**config.mk**
```make
export PLATFORM = asap7
export DESIGN_NAME = ks_sub11_pipe
export DESIGN_NICKNAME = d
export VERILOG_FILES = /design/src/rtl/ks_sub11_pipe_pkg.sv /design/src/rtl/ks_sub11_pipe_prefix_cell.sv /design/src/rtl/ks_sub11_pipe.sv
export SDC_FILE = /design/constraint.sdc
export NUM_CORES = 1
export LEC_CHECK = 0
export ABC_CLOCK_PERIOD_IN_PS = 320
export BUFFER_PORTS_ARGS = -buffer_cell BUFx2_ASAP7_75t_R
export CAP_MARGIN = 20
export CORE_MARGIN = 0.5
export CORE_UTILIZATION = 36
export CORNER = TC
export DETAILED_ROUTE_END_ITERATION = 6
export GPL_ROUTABILITY_DRIVEN = 0
export PLACE_DENSITY_LB_ADDON = 0.08
export SLEW_MARGIN = 0
export SYNTH_ARGS = -nofsm -noshare
export SYNTH_HDL_FRONTEND = slang
export SYNTH_HIERARCHICAL = 1
export SYNTH_MINIMUM_KEEP_SIZE = 0
export SYNTH_SLANG_ARGS = --single-unit
```
**constraint.sdc**
```tcl
# times in ps, capacitances in fF
create_clock -name clk -period 320 [get_ports clk]
set_input_delay 48 -clock clk [delete_from_list [all_inputs] [get_ports clk]]
set_output_delay 48 -clock clk [all_outputs]
set_load 2 [all_outputs]
```
**src/rtl/ks_sub11_pipe_pkg.sv**
```systemverilog
// ============================================================================
// Module : ks_pkg
// Brief  : KGP encoding, default widths and prefix-combine function shared by
//          the Kogge-Stone subtractor.
// Rev    : 1.0  initial release
// ============================================================================
`default_nettype none

package ks_pkg;

    localparam int DEF_W   = 11;
    localparam int DEF_LZW = 4;

    typedef logic [1:0] kgp_t;

    // Both middle codes decode as propagate.
    localparam kgp_t KILL     = 2'b00;
    localparam kgp_t PROP     = 2'b01;
    localparam kgp_t PROP_ALT = 2'b10;
    localparam kgp_t GEN      = 2'b11;

    function automatic kgp_t ks_combine(input kgp_t hi, input kgp_t lo);
        return ((hi == KILL) || (hi == GEN)) ? hi : lo;
    endfunction

endpackage

`default_nettype wire

```
**src/rtl/ks_sub11_pipe_prefix_cell.sv**
```systemverilog
// ============================================================================
// Module : ks_prefix_cell
// Brief  : Combines a (hi, lo) KGP pair into one KGP value.
// Rev    : 1.0  initial release
// ============================================================================
`default_nettype none

module ks_prefix_cell
    import ks_pkg::*;
(
    input  kgp_t hi,
    input  kgp_t lo,
    output kgp_t res
);

    assign res = ks_combine(hi, lo);

endmodule

`default_nettype wire

```
**src/rtl/ks_sub11_pipe.sv**
```systemverilog
// ============================================================================
// Module : ks_sub11_pipe
// Brief  : 2-stage Kogge-Stone a-b with borrow, zero and leading-zero count.
//          Define KS_SUB_ABS_DIFF_EN to output |a-b| instead of a-b mod 2^W.
// Rev    : 1.0  initial release
// ============================================================================
`default_nettype none

module ks_sub11_pipe
    import ks_pkg::*;
#(
    parameter int W   = DEF_W,
    parameter int LZW = DEF_LZW
) (
    input  logic           clk,
    input  logic           rst_n,
    input  logic           in_valid,
    output logic           in_ready,
    input  logic [W-1:0]   in_a,
    input  logic [W-1:0]   in_b,
    output logic           out_valid,
    input  logic           out_ready,
    output logic [W-1:0]   out_diff,
    output logic           out_borrow,
    output logic           out_zero,
    output logic [LZW-1:0] out_lzc
);

    // Element 0 is the forced carry-in; element i+1 describes operand bit i.
    localparam int N = W + 1;

    function automatic logic [LZW-1:0] lzc_f(input logic [W-1:0] v);
        logic [LZW-1:0] n;
        n = LZW'(W);
        for (int i = 0; i < W; i++) begin
            if (v[i]) n = LZW'(W - 1 - i);
        end
        return n;
    endfunction

    logic           s1_valid;
    logic           s1_adv;
    logic           s2_adv;
    logic [W-1:0]   b_n;
    logic [W-1:0]   s1_prop;
    kgp_t           s1_kgp [N];
    kgp_t           k0 [N];
    kgp_t           k1 [N];
    kgp_t           k2 [N];
    kgp_t           k4 [N];
    kgp_t           k8 [N];
    logic [W-1:0]   carry;
    logic [W-1:0]   raw_diff;
    logic [W-1:0]   res_diff;
    logic           borrow_c;

    assign s2_adv   = !out_valid || out_ready;
    assign s1_adv   = !s1_valid || s2_adv;
    assign in_ready = s1_adv;
    assign b_n      = ~in_b;

    assign k0[0] = GEN;
    for (genvar i = 0; i < W; i++) begin : g_bit
        assign k0[i+1] = {in_a[i] & b_n[i], in_a[i] | b_n[i]};
    end

    for (genvar j = 0; j < N; j++) begin : g_d1
        if (j >= 1) begin : g_cell
            ks_prefix_cell u_cell (.hi(k0[j]), .lo(k0[j-1]), .res(k1[j]));
        end else begin : g_pass
            assign k1[j] = k0[j];
        end
    end

    for (genvar j = 0; j < N; j++) begin : g_d2
        if (j >= 2) begin : g_cell
            ks_prefix_cell u_cell (.hi(k1[j]), .lo(k1[j-2]), .res(k2[j]));
        end else begin : g_pass
            assign k2[j] = k1[j];
        end
    end

    for (genvar j = 0; j < N; j++) begin : g_d4
        if (j >= 4) begin : g_cell
            ks_prefix_cell u_cell (.hi(s1_kgp[j]), .lo(s1_kgp[j-4]), .res(k4[j]));
        end else begin : g_pass
            assign k4[j] = s1_kgp[j];
        end
    end

    for (genvar j = 0; j < N; j++) begin : g_d8
        if (j >= 8) begin : g_cell
            ks_prefix_cell u_cell (.hi(k4[j]), .lo(k4[j-8]), .res(k8[j]));
        end else begin : g_pass
            assign k8[j] = k4[j];
        end
    end

    // After the last level every position has resolved to GEN or KILL.
    always_comb begin
        carry = '0;
        for (int i = 0; i < W; i++) begin
            carry[i] = (k8[i] == GEN);
        end
        raw_diff = s1_prop ^ carry;
        borrow_c = (k8[W] != GEN);
`ifdef KS_SUB_ABS_DIFF_EN
        res_diff = borrow_c ? ((~raw_diff) + W'(1)) : raw_diff;
`else
        res_diff = raw_diff;
`endif
    end

    always_ff @(posedge clk or negedge rst_n) begin
        if (!rst_n) begin
            s1_valid <= 1'b0;
            s1_prop  <= '0;
            for (int j = 0; j < N; j++) begin
                s1_kgp[j] <= KILL;
            end
        end else if (s1_adv) begin
            s1_valid <= in_valid;
            if (in_valid) begin
                s1_prop <= in_a ^ b_n;
                for (int j = 0; j < N; j++) begin
                    s1_kgp[j] <= k2[j];
                end
            end
        end
    end

    always_ff @(posedge clk or negedge rst_n) begin
        if (!rst_n) begin
            out_valid  <= 1'b0;
            out_diff   <= '0;
            out_borrow <= 1'b0;
            out_zero   <= 1'b0;
            out_lzc    <= '0;
        end else if (s2_adv) begin
            out_valid <= s1_valid;
            if (s1_valid) begin
                out_diff   <= res_diff;
                out_borrow <= borrow_c;
                out_zero   <= (raw_diff == '0);
                out_lzc    <= lzc_f(res_diff);
            end
        end
    end

endmodule

`default_nettype wire

```
==> flow_metrics.py, run 1 <==
metrics = {
    "run_status": {
        "status": "finished, final reports clean",
    },
    "die": {
        "rows": 43,
        "ios": 45,
        "core_area_um2": 137,
        "initial_core_util": 0.368,
        "die_h_um": 12.8,
        "chipWidth_um": 12.8,
        "die_area_um2": 164,
    },
    "setup_path": {
        "cp-start-kind": "register",
        "worstPathArrival_ps": 351,
        "required_ps": 360,
        "cp-end-kind": "register",
        "critPathMaxFanout": 4,
        "critPathKind": "reg2reg",
    },
    "finish": {
        "diodes": 0,
        "fillerInstances": 757,
        "seqCellArea_um2": 20.1,
        "nNetsFinal": 497,
        "drive_above_1_share": 0.430,
        "syn2layout_area_growth_pct": 18.3,
        "multiInputGateArea_um2": 26.9,
    },
    "logic_synthesis": {
        "synth_flop_cell": "DFFASRHQNx1",
        "yosysSeqAreaShare": 0.399,
        "ys_seq_elements": 53,
        "synthArstFlopShare": 1.00,
        "ys_warn_count": 65,
        "synth_most_common_cell": "MAJx2",
        "synth_cells": 363,
        "yosys-top-cells-area": "DFFASRHQNx1 40%, MAJx2 17%, AO21x1 7.8%, INVx1 4.9%, XNOR2x2 4.5%",
        "synthDistinctLibCells": 30,
        "syn_area_um2": 50.3,
        "synth_top_area_frac": 0.399,
        "yosysTopAreaCell": "DFFASRHQNx1",
        "syn-mean-instance-area_um2": 0.139,
        "yosys-top-cells-count": "66 x MAJx2, 56 x INVx1, 53 x DFFASRHQNx1, 45 x AO21x1, 24 x AND2x2",
    },
    "drt": {
        "wl_per_cell_um": 1.63,
        "routed_via_density": 5.85,
        "drt-total-wl_um": 909,
        "antenna_left": 0,
        "drt_iter0_markers": 48,
        "dr.pass1.iters": 4,
        "drcViolationCount": 0,
        "vias": 3262,
    },
    "clock_tree": {
        "htreeDepth": 2,
        "root_buffer": "BUFx4",
        "clockBufferDepth": 2,
        "clk_pin_slew_ps": 30,
        "clkLatencyLatePin_ps": 60,
        "cts_buffers": 5,
        "tritoncts": "built",
        "cts_sinks": 53,
    },
    "power": {
        "p_switching_uw": 232,
        "netSwitchingFraction": 0.354,
        "p_comb_frac": 0.469,
        "clkPwrFrac": 0.164,
        "peakVddDrop_mv": 2.67,
        "p_int_uw": 422,
        "power_density_nw_per_um2": 11000,
        "p_leak_nw": 39.1,
        "p_seq_frac": 0.367,
    },
    "timing": {
        "tns_ps": 0,
        "hold_viol": 0,
        "skew_ps": 4.41,
        "slew_headroom": 0.420,
        "setup_viol": 0,
        "drv_slew": 0,
        "post-route-period-util": 0.975,
        "tightest_slew_ps": 186,
        "layout_setup_ws_ps": 8.15,
        "min_period_ps": 312,
        "hold_slack_ps": 14.4,
        "max_clock_freq_mhz": 3210,
        "rsz0062_at_grt": "false",
    },
    "min_path": {
        "hold_class": "in2reg",
    },
    "placed_design": {
        "pre_cts_ws_ps": 11.9,
        "io_buffers": 44,
        "detailed_place_hpwl_um": 715,
    },
    "global_route": {
        "grt_pass1_vias": 3056,
        "grt-ovfl-total": 0,
        "grt_pass1_wl_um": 1470,
        "grt_max_degree": 54,
        "track_usage": 0.0715,
    },
    "flow_run": {
        "cap_viol_max_count": 0,
    },
}
-- timing repair --
action	in CTS	in global routing
setup buffers	0	2
endpoints found under the setup margin	0	2
hold endpoints to repair	1	0
resized for setup	0	1
hold buffers	1	0
-- metrics by stage --
stage                     instance area [µm²]  cells   util  power (mW)
after CTS                                59.4    556  0.434       0.658
final                                    59.5    558  0.436       0.654
after detailed placement                 58.5    547  0.428       0.554
after global routing                     59.5    558  0.436       0.682
after global placement                   58.5    547  0.428       0.552
after floorplan                          52.8    419      -       0.491
-- final timing paths --
| path | to | slack [ps] | from | cells after the start |
|---|---|---|---|---|
| setup reg to reg | out_zero$_DFFE_PN0P_ | 8 | s1_kgp[15]$_DFFE_PN0P_ | 8 |
| setup / recovery | out_zero$_DFFE_PN0P_ | 8 | s1_kgp[15]$_DFFE_PN0P_ | 8 |
| max in group asynchronous | s1_kgp[9]$_DFFE_PN0P_ | 249 | rst_n | 2 |
| min in group asynchronous | out_diff[2]$_DFFE_PN0P_ | 19 | rst_n | 2 |
| hold reg to reg | out_lzc[3]$_DFFE_PN0P_ | 56 | out_lzc[3]$_DFFE_PN0P_ | 1 |
| hold / removal | out_valid$_DFFE_PN0P_ | 14 | out_ready | 3 |
-- kinds of logic after synthesis --
group           after synthesis  synth area share
fa+ha+maj                    66             0.172
buf+inv                      67            0.0646
simple gates                 93             0.170
other cells                   1          0.000869
compound gates               57             0.109
flops                        53             0.399
xor+xnor                     26            0.0849
-- layout make-up --
cell class | instances | area share
clock inverters | 1 | 0.00122
flip-flops and latches | 53 | 0.337
multi-input cells | 242 | 0.452
clock buffers | 7 | 0.0127
well taps | 86 | 0.0421
repair buffers | 55 | 0.0698
inverters | 57 | 0.0424
tie cells | 57 | 0.0419
-- placed cells by master (no fill, tap or decap), types with 4 or more instances in the layout --
cell type    synthesis  layout
INVx1               56      55
OR3x1                4       4
XNOR2x2             14      14
XOR2x2               5       5
AND2x2              24      24
AND2x4               4       4
AO21x1              45      45
OR2x2               15      15
BUFx3                1      10
BUFx2                9      46
NOR2x1              16      16
TIEHIx1              1      57
MAJx2               66      66
AND3x1              23      23
XNOR2x1              7       7
DFFASRHQNx1         53      53
BUFx4                0       5
-- power groups by stage --
stage | logic [mW] | registers, mW | clock network, mW
after global placement | 0.307 | 0.246 | 0
final | 0.307 | 0.240 | 0.107
after floorplan | 0.249 | 0.242 | 0
after global routing | 0.324 | 0.242 | 0.115
after detailed placement | 0.308 | 0.246 | 0
after CTS | 0.309 | 0.240 | 0.109
-- registers in the layout (all words and copies together), names as in the netlist --
signal and count:
s1_kgp 16, out_diff 11, s1_prop 11, k4 7, out_lzc 4, out_borrow 1, out_valid 1, out_zero 1
s1_valid 1
-- critical path: stages (launching register included) --
cell and delay [ps]:
DFFASRHQNx1 59, INVx1 22, MAJx2 37, MAJx2 31, AND2x4 20, XNOR2x1 20, OR3x1 34, OR4x2 51
OAI22x1 17
-- metal layers --
metal  up-vias  share of wire  wire (µm)  global-route usage
M7           -              0          0                   0
M6           0              0          0                   0
M5           0          0.018         16              0.0171
M4          15          0.044         40              0.0149
M3         104           0.50        450               0.145
M2        1809           0.44        401               0.171
M1        1334              -          -                   -
Note: power is estimated with default switching activity, not from simulation.
==> run 2: changes to the inputs <==
--- a/config.mk
+++ b/config.mk
@@ -5,7 +5,7 @@
 export SDC_FILE = /design/constraint.sdc
 export NUM_CORES = 1
 export LEC_CHECK = 0
-export ABC_CLOCK_PERIOD_IN_PS = 320
+export ABC_CLOCK_PERIOD_IN_PS = 390
 export BUFFER_PORTS_ARGS = -buffer_cell BUFx2_ASAP7_75t_R
 export CAP_MARGIN = 20
 export CORE_MARGIN = 0.5
==> constraint.sdc (replaced) <==
# times in ps, capacitances in fF
create_clock -name clk -period 390 [get_ports clk]
set_input_delay 58.5 -clock clk [delete_from_list [all_inputs] [get_ports clk]]
set_output_delay 58.5 -clock clk [all_outputs]
set_load 2 [all_outputs]
==> flow_metrics.py, run 2 (synthesis gave the netlist of run 1 again) <==
metrics = {
    "die": {
        "ios": 45,
        "die_h_um": 12.8,
        "chipWidth_um": 12.8,
        "core_area_um2": 137,
        "die_area_um2": 164,
        "rows": 43,
        "initial_core_util": 0.368,
    },
    "drt": {
        "drt-total-wl_um": 914,
        "routed_via_density": 5.89,
        "dr.pass1.iters": 4,
        "vias": 3236,
        "drt_iter0_markers": 42,
        "drcViolationCount": 0,
        "wl_per_cell_um": 1.66,
        "antenna_left": 0,
    },
    "timing": {
        "skew_ps": 4.78,
        "setup_viol": 0,
        "drv_slew": 0,
        "post-route-period-util": 0.843,
        "hold_viol": 0,
        "min_period_ps": 329,
        "tightest_slew_ps": 247,
        "layout_setup_ws_ps": 61.3,
        "rsz0062_at_grt": "false",
        "slew_headroom": 0.227,
        "tns_ps": 0,
        "max_clock_freq_mhz": 3040,
    },
    "clock_tree": {
        "clk_pin_slew_ps": 32,
        "cts_sinks": 53,
        "clkLatencyLatePin_ps": 62,
        "htreeDepth": 2,
        "root_buffer": "BUFx4",
        "tritoncts": "built",
        "ctsHoldBuffers": 0,
        "cts_setup_buffers": 0,
        "cts_buffers": 5,
        "cts.repair.resized": 0,
        "clockBufferDepth": 2,
    },
    "power": {
        "peakVddDrop_mv": 2.44,
        "power_density_nw_per_um2": 8950,
        "total_power_uw": 525,
        "p_leak_nw": 38.1,
    },
    "setup_path": {
        "worstPathArrival_ps": 270,
        "required_ps": 332,
        "critPathMaxFanout": 25,
        "critPathKind": "reg2out",
        "ff2ff_path_depth": 8,
        "cp-start-kind": "register",
        "cp-end-kind": "primary output",
    },
    "finish": {
        "syn2layout_area_growth_pct": 16.6,
        "reg_top3": "s1_kgp x16, out_diff x11, s1_prop x11",
        "fillerInstances": 773,
        "final_cell_mix": "66 x MAJx2, 57 x TIEHIx1, 56 x INVx1",
        "seqCellArea_um2": 20.1,
        "drive_above_1_share": 0.417,
        "layout_commonest_cell": "MAJx2",
        "largest_register_ffs": 16,
        "final_core_util": 0.429,
        "multiInputGateArea_um2": 26.9,
        "top_register": "s1_kgp",
        "nNetsFinal": 488,
        "diodes": 0,
    },
    "min_path": {
        "min_path_cells": 2,
        "hold_class": "in2reg",
    },
    "run_status": {
        "status": "finished, final reports clean",
    },
    "global_route": {
        "grt_pass1_vias": 3032,
        "grt-ovfl-total": 0,
        "grt_max_degree": 54,
        "grt_pass1_wl_um": 1480,
        "track_usage": 0.0729,
    },
    "placed_design": {
        "io_buffers": 44,
        "detailed_place_hpwl_um": 702,
        "pre_cts_ws_ps": 73.3,
    },
    "flow_run": {
        "cap_viol_max_count": 0,
    },
}
-- run 2: changes by cell type in the layout (fill, tap and decap cells not counted), sizes merged --
cell,delta
BUF,-10
INV,+1
-- run 2: path summary, 6_finish.rpt --
kind                                            to  slack (ps)              startpoint
max                                       in_ready          61    s1_valid$_DFFE_PN0P_
min                          out_valid$_DFFE_PN0P_           8               out_ready
max reg2reg                   out_zero$_DFFE_PN0P_          67  s1_kgp[15]$_DFFE_PN0P_
min reg2reg                 out_borrow$_DFFE_PN0P_          56  out_borrow$_DFFE_PN0P_
max in group asynchronous   s1_prop[7]$_DFFE_PN0P_         299                   rst_n
min in group asynchronous  out_diff[1]$_DFFE_PN0P_          43                   rst_n
-- run 2: metal layers --
metal  GRT usage  wire (µm)
M7             0          0
M5        0.0182         15
M2         0.173        405
M3         0.144        444
M6             0          0
M4        0.0213         48
-- run 2: final cells by class --
cell class / count / area share
clock inverters: 2 / 0.00298
repair buffers: 46 / 0.0576
clock buffers: 6 / 0.00994
tie cells: 57 / 0.0425
well taps: 86 / 0.0427
flip-flops and latches: 53 / 0.342
multi-input cells: 242 / 0.459
inverters: 57 / 0.0427
-- run 2: power breakdown --
group	switching (mW)	total, mW	internal [mW]
clock network	0.0559	0.0844	0.0285
logic	0.118	0.244	0.126
registers	0.0186	0.197	0.178
total	0.192	0.525	0.333
-- run 2: stage by stage --
step	hold WS [ps]	area, µm²	instances
after global routing	4.66	58.7	549
after detailed placement	58.4	57.9	541
after global placement	57.8	57.9	541
after CTS	6.28	58.7	549
final	7.90	58.7	549
after floorplan	37.3	52.8	419
-- run 2: critical path: stages (launching register included) --
cell         delay, ps
DFFASRHQNx1         83
OR3x2               47
BUFx3               37
BUFx2               34
==> run 3: changes to the inputs <==
--- a/config.mk
+++ b/config.mk
@@ -5,7 +5,7 @@
 export SDC_FILE = /design/constraint.sdc
 export NUM_CORES = 1
 export LEC_CHECK = 0
-export ABC_CLOCK_PERIOD_IN_PS = 390
+export ABC_CLOCK_PERIOD_IN_PS = 290
 export BUFFER_PORTS_ARGS = -buffer_cell BUFx2_ASAP7_75t_R
 export CAP_MARGIN = 20
 export CORE_MARGIN = 0.5
==> constraint.sdc (replaced) <==
# times in ps, capacitances in fF
create_clock -name clk -period 290 [get_ports clk]
set_input_delay 43.5 -clock clk [delete_from_list [all_inputs] [get_ports clk]]
set_output_delay 43.5 -clock clk [all_outputs]
set_load 2 [all_outputs]
==> flow_metrics.py, run 3 (synthesis gave the netlist of run 1 again) <==
metrics = {
    "min_path": {
        "worstHoldStart": "out_ready",
        "hold_class": "in2reg",
        "min_path_cells": 3,
        "hold_end": "out_valid$_DFFE_PN0P_",
    },
    "global_route": {
        "grt-ovfl-total": 0,
        "grt_pass1_wl_um": 1530,
        "grt_pass1_vias": 3171,
        "grt_max_degree": 29,
        "track_usage": 0.0745,
    },
    "finish": {
        "diodes": 0,
        "reg_top3": "s1_kgp x16, out_diff x11, s1_prop x11",
        "top_register": "s1_kgp",
        "layout_commonest_cell": "MAJx2",
        "nNetsFinal": 519,
        "syn2layout_area_growth_pct": 23.0,
        "multiInputGateArea_um2": 27.1,
        "largest_register_ffs": 16,
        "seqCellArea_um2": 20.1,
        "final_area_um2": 61.9,
        "drive_above_1_share": 0.478,
        "fillerInstances": 725,
        "final_cell_mix": "66 x MAJx2, 57 x TIEHIx1, 53 x DFFASRHQNx1",
    },
    "drt": {
        "routed_via_density": 5.78,
        "antenna_left": 0,
        "dr.pass1.iters": 3,
        "wl_m3_um": 456,
        "vias": 3352,
        "dr_wl_m4_um": 45,
        "drt-total-wl_um": 937,
        "drcViolationCount": 0,
        "wl_per_cell_um": 1.62,
        "drt-m2-wl_um": 420,
        "drt_iter0_markers": 29,
    },
    "timing": {
        "hold_slack_ps": 10.0,
        "layout_setup_ws_ps": -11.1,
        "slew_headroom": 0.594,
        "tightest_slew_ps": 130,
        "setup_viol": 2,
        "post-route-period-util": 1.04,
        "hold_viol": 0,
        "drv_slew": 0,
        "min_period_ps": 301,
        "max_clock_freq_mhz": 3320,
        "rsz0062_at_grt": "true",
        "skew_ps": 4.69,
    },
    "die": {
        "die_h_um": 12.8,
        "rows": 43,
        "core_area_um2": 137,
        "chipWidth_um": 12.8,
        "die_area_um2": 164,
        "initial_core_util": 0.368,
        "ios": 45,
    },
    "setup_path": {
        "timing.critical_path.slowest_stage_cell": "DFFASRHQNx1",
        "cp-start-kind": "register",
        "required_ps": 330,
        "r2r_start": "s1_kgp[4]$_DFFE_PN0P_",
        "critical_path.max_stage_delay_ps": 63,
        "reg2reg_to": "out_zero$_DFFE_PN0P_",
        "critPathMaxFanout": 3,
        "critPathKind": "reg2reg",
        "ff2ff_path_depth": 8,
        "worstPathArrival_ps": 341,
        "cpLargestDelayFamily": "simple AND/OR/NAND/NOR gates",
        "reg2reg_slack_ps": -11,
        "cp-end-kind": "register",
        "crit_buf_inv": 1,
        "path_cells": "INVx2, MAJx2, MAJx2, AND2x4, XNOR2x1, OR3x1, OR4x2, OAI22x1",
        "crit_path_frequent_cell": "MAJx2",
    },
    "power": {
        "p_leak_nw": 42.4,
        "clkPwrFrac": 0.156,
        "peakVddDrop_mv": 3.12,
        "power_density_nw_per_um2": 12200,
        "p_switching_uw": 267,
        "netSwitchingFraction": 0.354,
        "p_seq_frac": 0.351,
        "p_comb_frac": 0.493,
        "p_int_uw": 488,
    },
    "clock_tree": {
        "clkLatencyLatePin_ps": 61,
        "root_buffer": "BUFx4",
        "tritoncts": "built",
        "cts_buffers": 5,
        "htreeDepth": 2,
        "clockBufferDepth": 2,
        "cts_sinks": 53,
        "clk_pin_slew_ps": 31,
    },
    "placed_design": {
        "place_area_um2": 59.9,
        "detailed_place_hpwl_um": 735,
        "io_buffers": 44,
    },
    "flow_run": {
        "cap_viol_max_count": 0,
    },
    "run_status": {
        "status": "finished with violations",
        "violations": "setup timing",
    },
}
## run 3: cell count changes in the layout (fill, tap and decap cells not counted), sizes merged
cell	before	now
BUF	52	83
## run 3: final cells by class
cell class | instances | share of cell area
flip-flops and latches | 53 | 0.324
repair buffers | 77 | 0.100
inverters | 57 | 0.0429
well taps | 86 | 0.0405
clock inverters | 2 | 0.00259
clock buffers | 6 | 0.0111
tie cells | 57 | 0.0403
multi-input cells | 242 | 0.438
## run 3: how the worst max path moves through the flow
stage,startpoint,to,depth (start not counted)
floorplan,s1_kgp[15]$_DFFE_PN0P_,out_zero$_DFFE_PN0P_,8
global placement,s1_kgp[5]$_DFFE_PN0P_,out_zero$_DFFE_PN0P_,8
detailed placement,s1_kgp[5]$_DFFE_PN0P_,out_zero$_DFFE_PN0P_,8
CTS,s1_kgp[5]$_DFFE_PN0P_,out_zero$_DFFE_PN0P_,8
global route,s1_kgp[4]$_DFFE_PN0P_,out_zero$_DFFE_PN0P_,8
finish,s1_kgp[4]$_DFFE_PN0P_,out_zero$_DFFE_PN0P_,8
## run 3: through the flow
| step | util | setup slack, ps | total power [mW] | cells | setup TNS [ps] |
|---|---|---|---|---|---|
| 5_1_grt | 0.453 | -18.6 | 0.787 | 580 | -33.0 |
| 2_1_floorplan | - | -11.0 | 0.543 | 419 | -15.1 |
| 3_5_place_dp | 0.438 | -10.6 | 0.632 | 562 | -21.4 |
| 3_3_place_gp | 0.438 | -8.59 | 0.630 | 562 | -15.2 |
| 4_1_cts | 0.450 | -14.7 | 0.754 | 577 | -21.4 |
| 6_report | 0.453 | -11.1 | 0.755 | 580 | -15.2 |
## run 3: what timing repair did
item,4_1_cts,5_1_grt
pin swaps,12,10
gates cloned,0,0
hold buffers,2,0
setup buffers,5,3
setup endpoints to repair,4,4
resized for setup,4,4
hold endpoints to repair,5,0
## run 3: power by group through the flow
| stage | sequential, mW | combinational [mW] | clock (mW) |
|---|---|---|---|
| after floorplan | 0.268 | 0.275 | 0 |
| after global placement | 0.271 | 0.359 | 0 |
| after detailed placement | 0.272 | 0.360 | 0 |
| after CTS | 0.265 | 0.367 | 0.122 |
| after global routing | 0.267 | 0.391 | 0.129 |
| final | 0.265 | 0.372 | 0.118 |
## run 3: worst min-delay path, delay by kind of cell
family / cells / cell delay [ps]
buffers and inverters: 2 / 34
AO/OA/AOI/OAI: 1 / 10
## run 3: metal layers
metal,vias up,part of all wire,GRT usage
M5,0,0.015,0.0179
M6,0,0,0
M1,1376,-,-
M4,13,0.048,0.0171
M3,116,0.49,0.148
M7,-,0,0
M2,1847,0.45,0.180
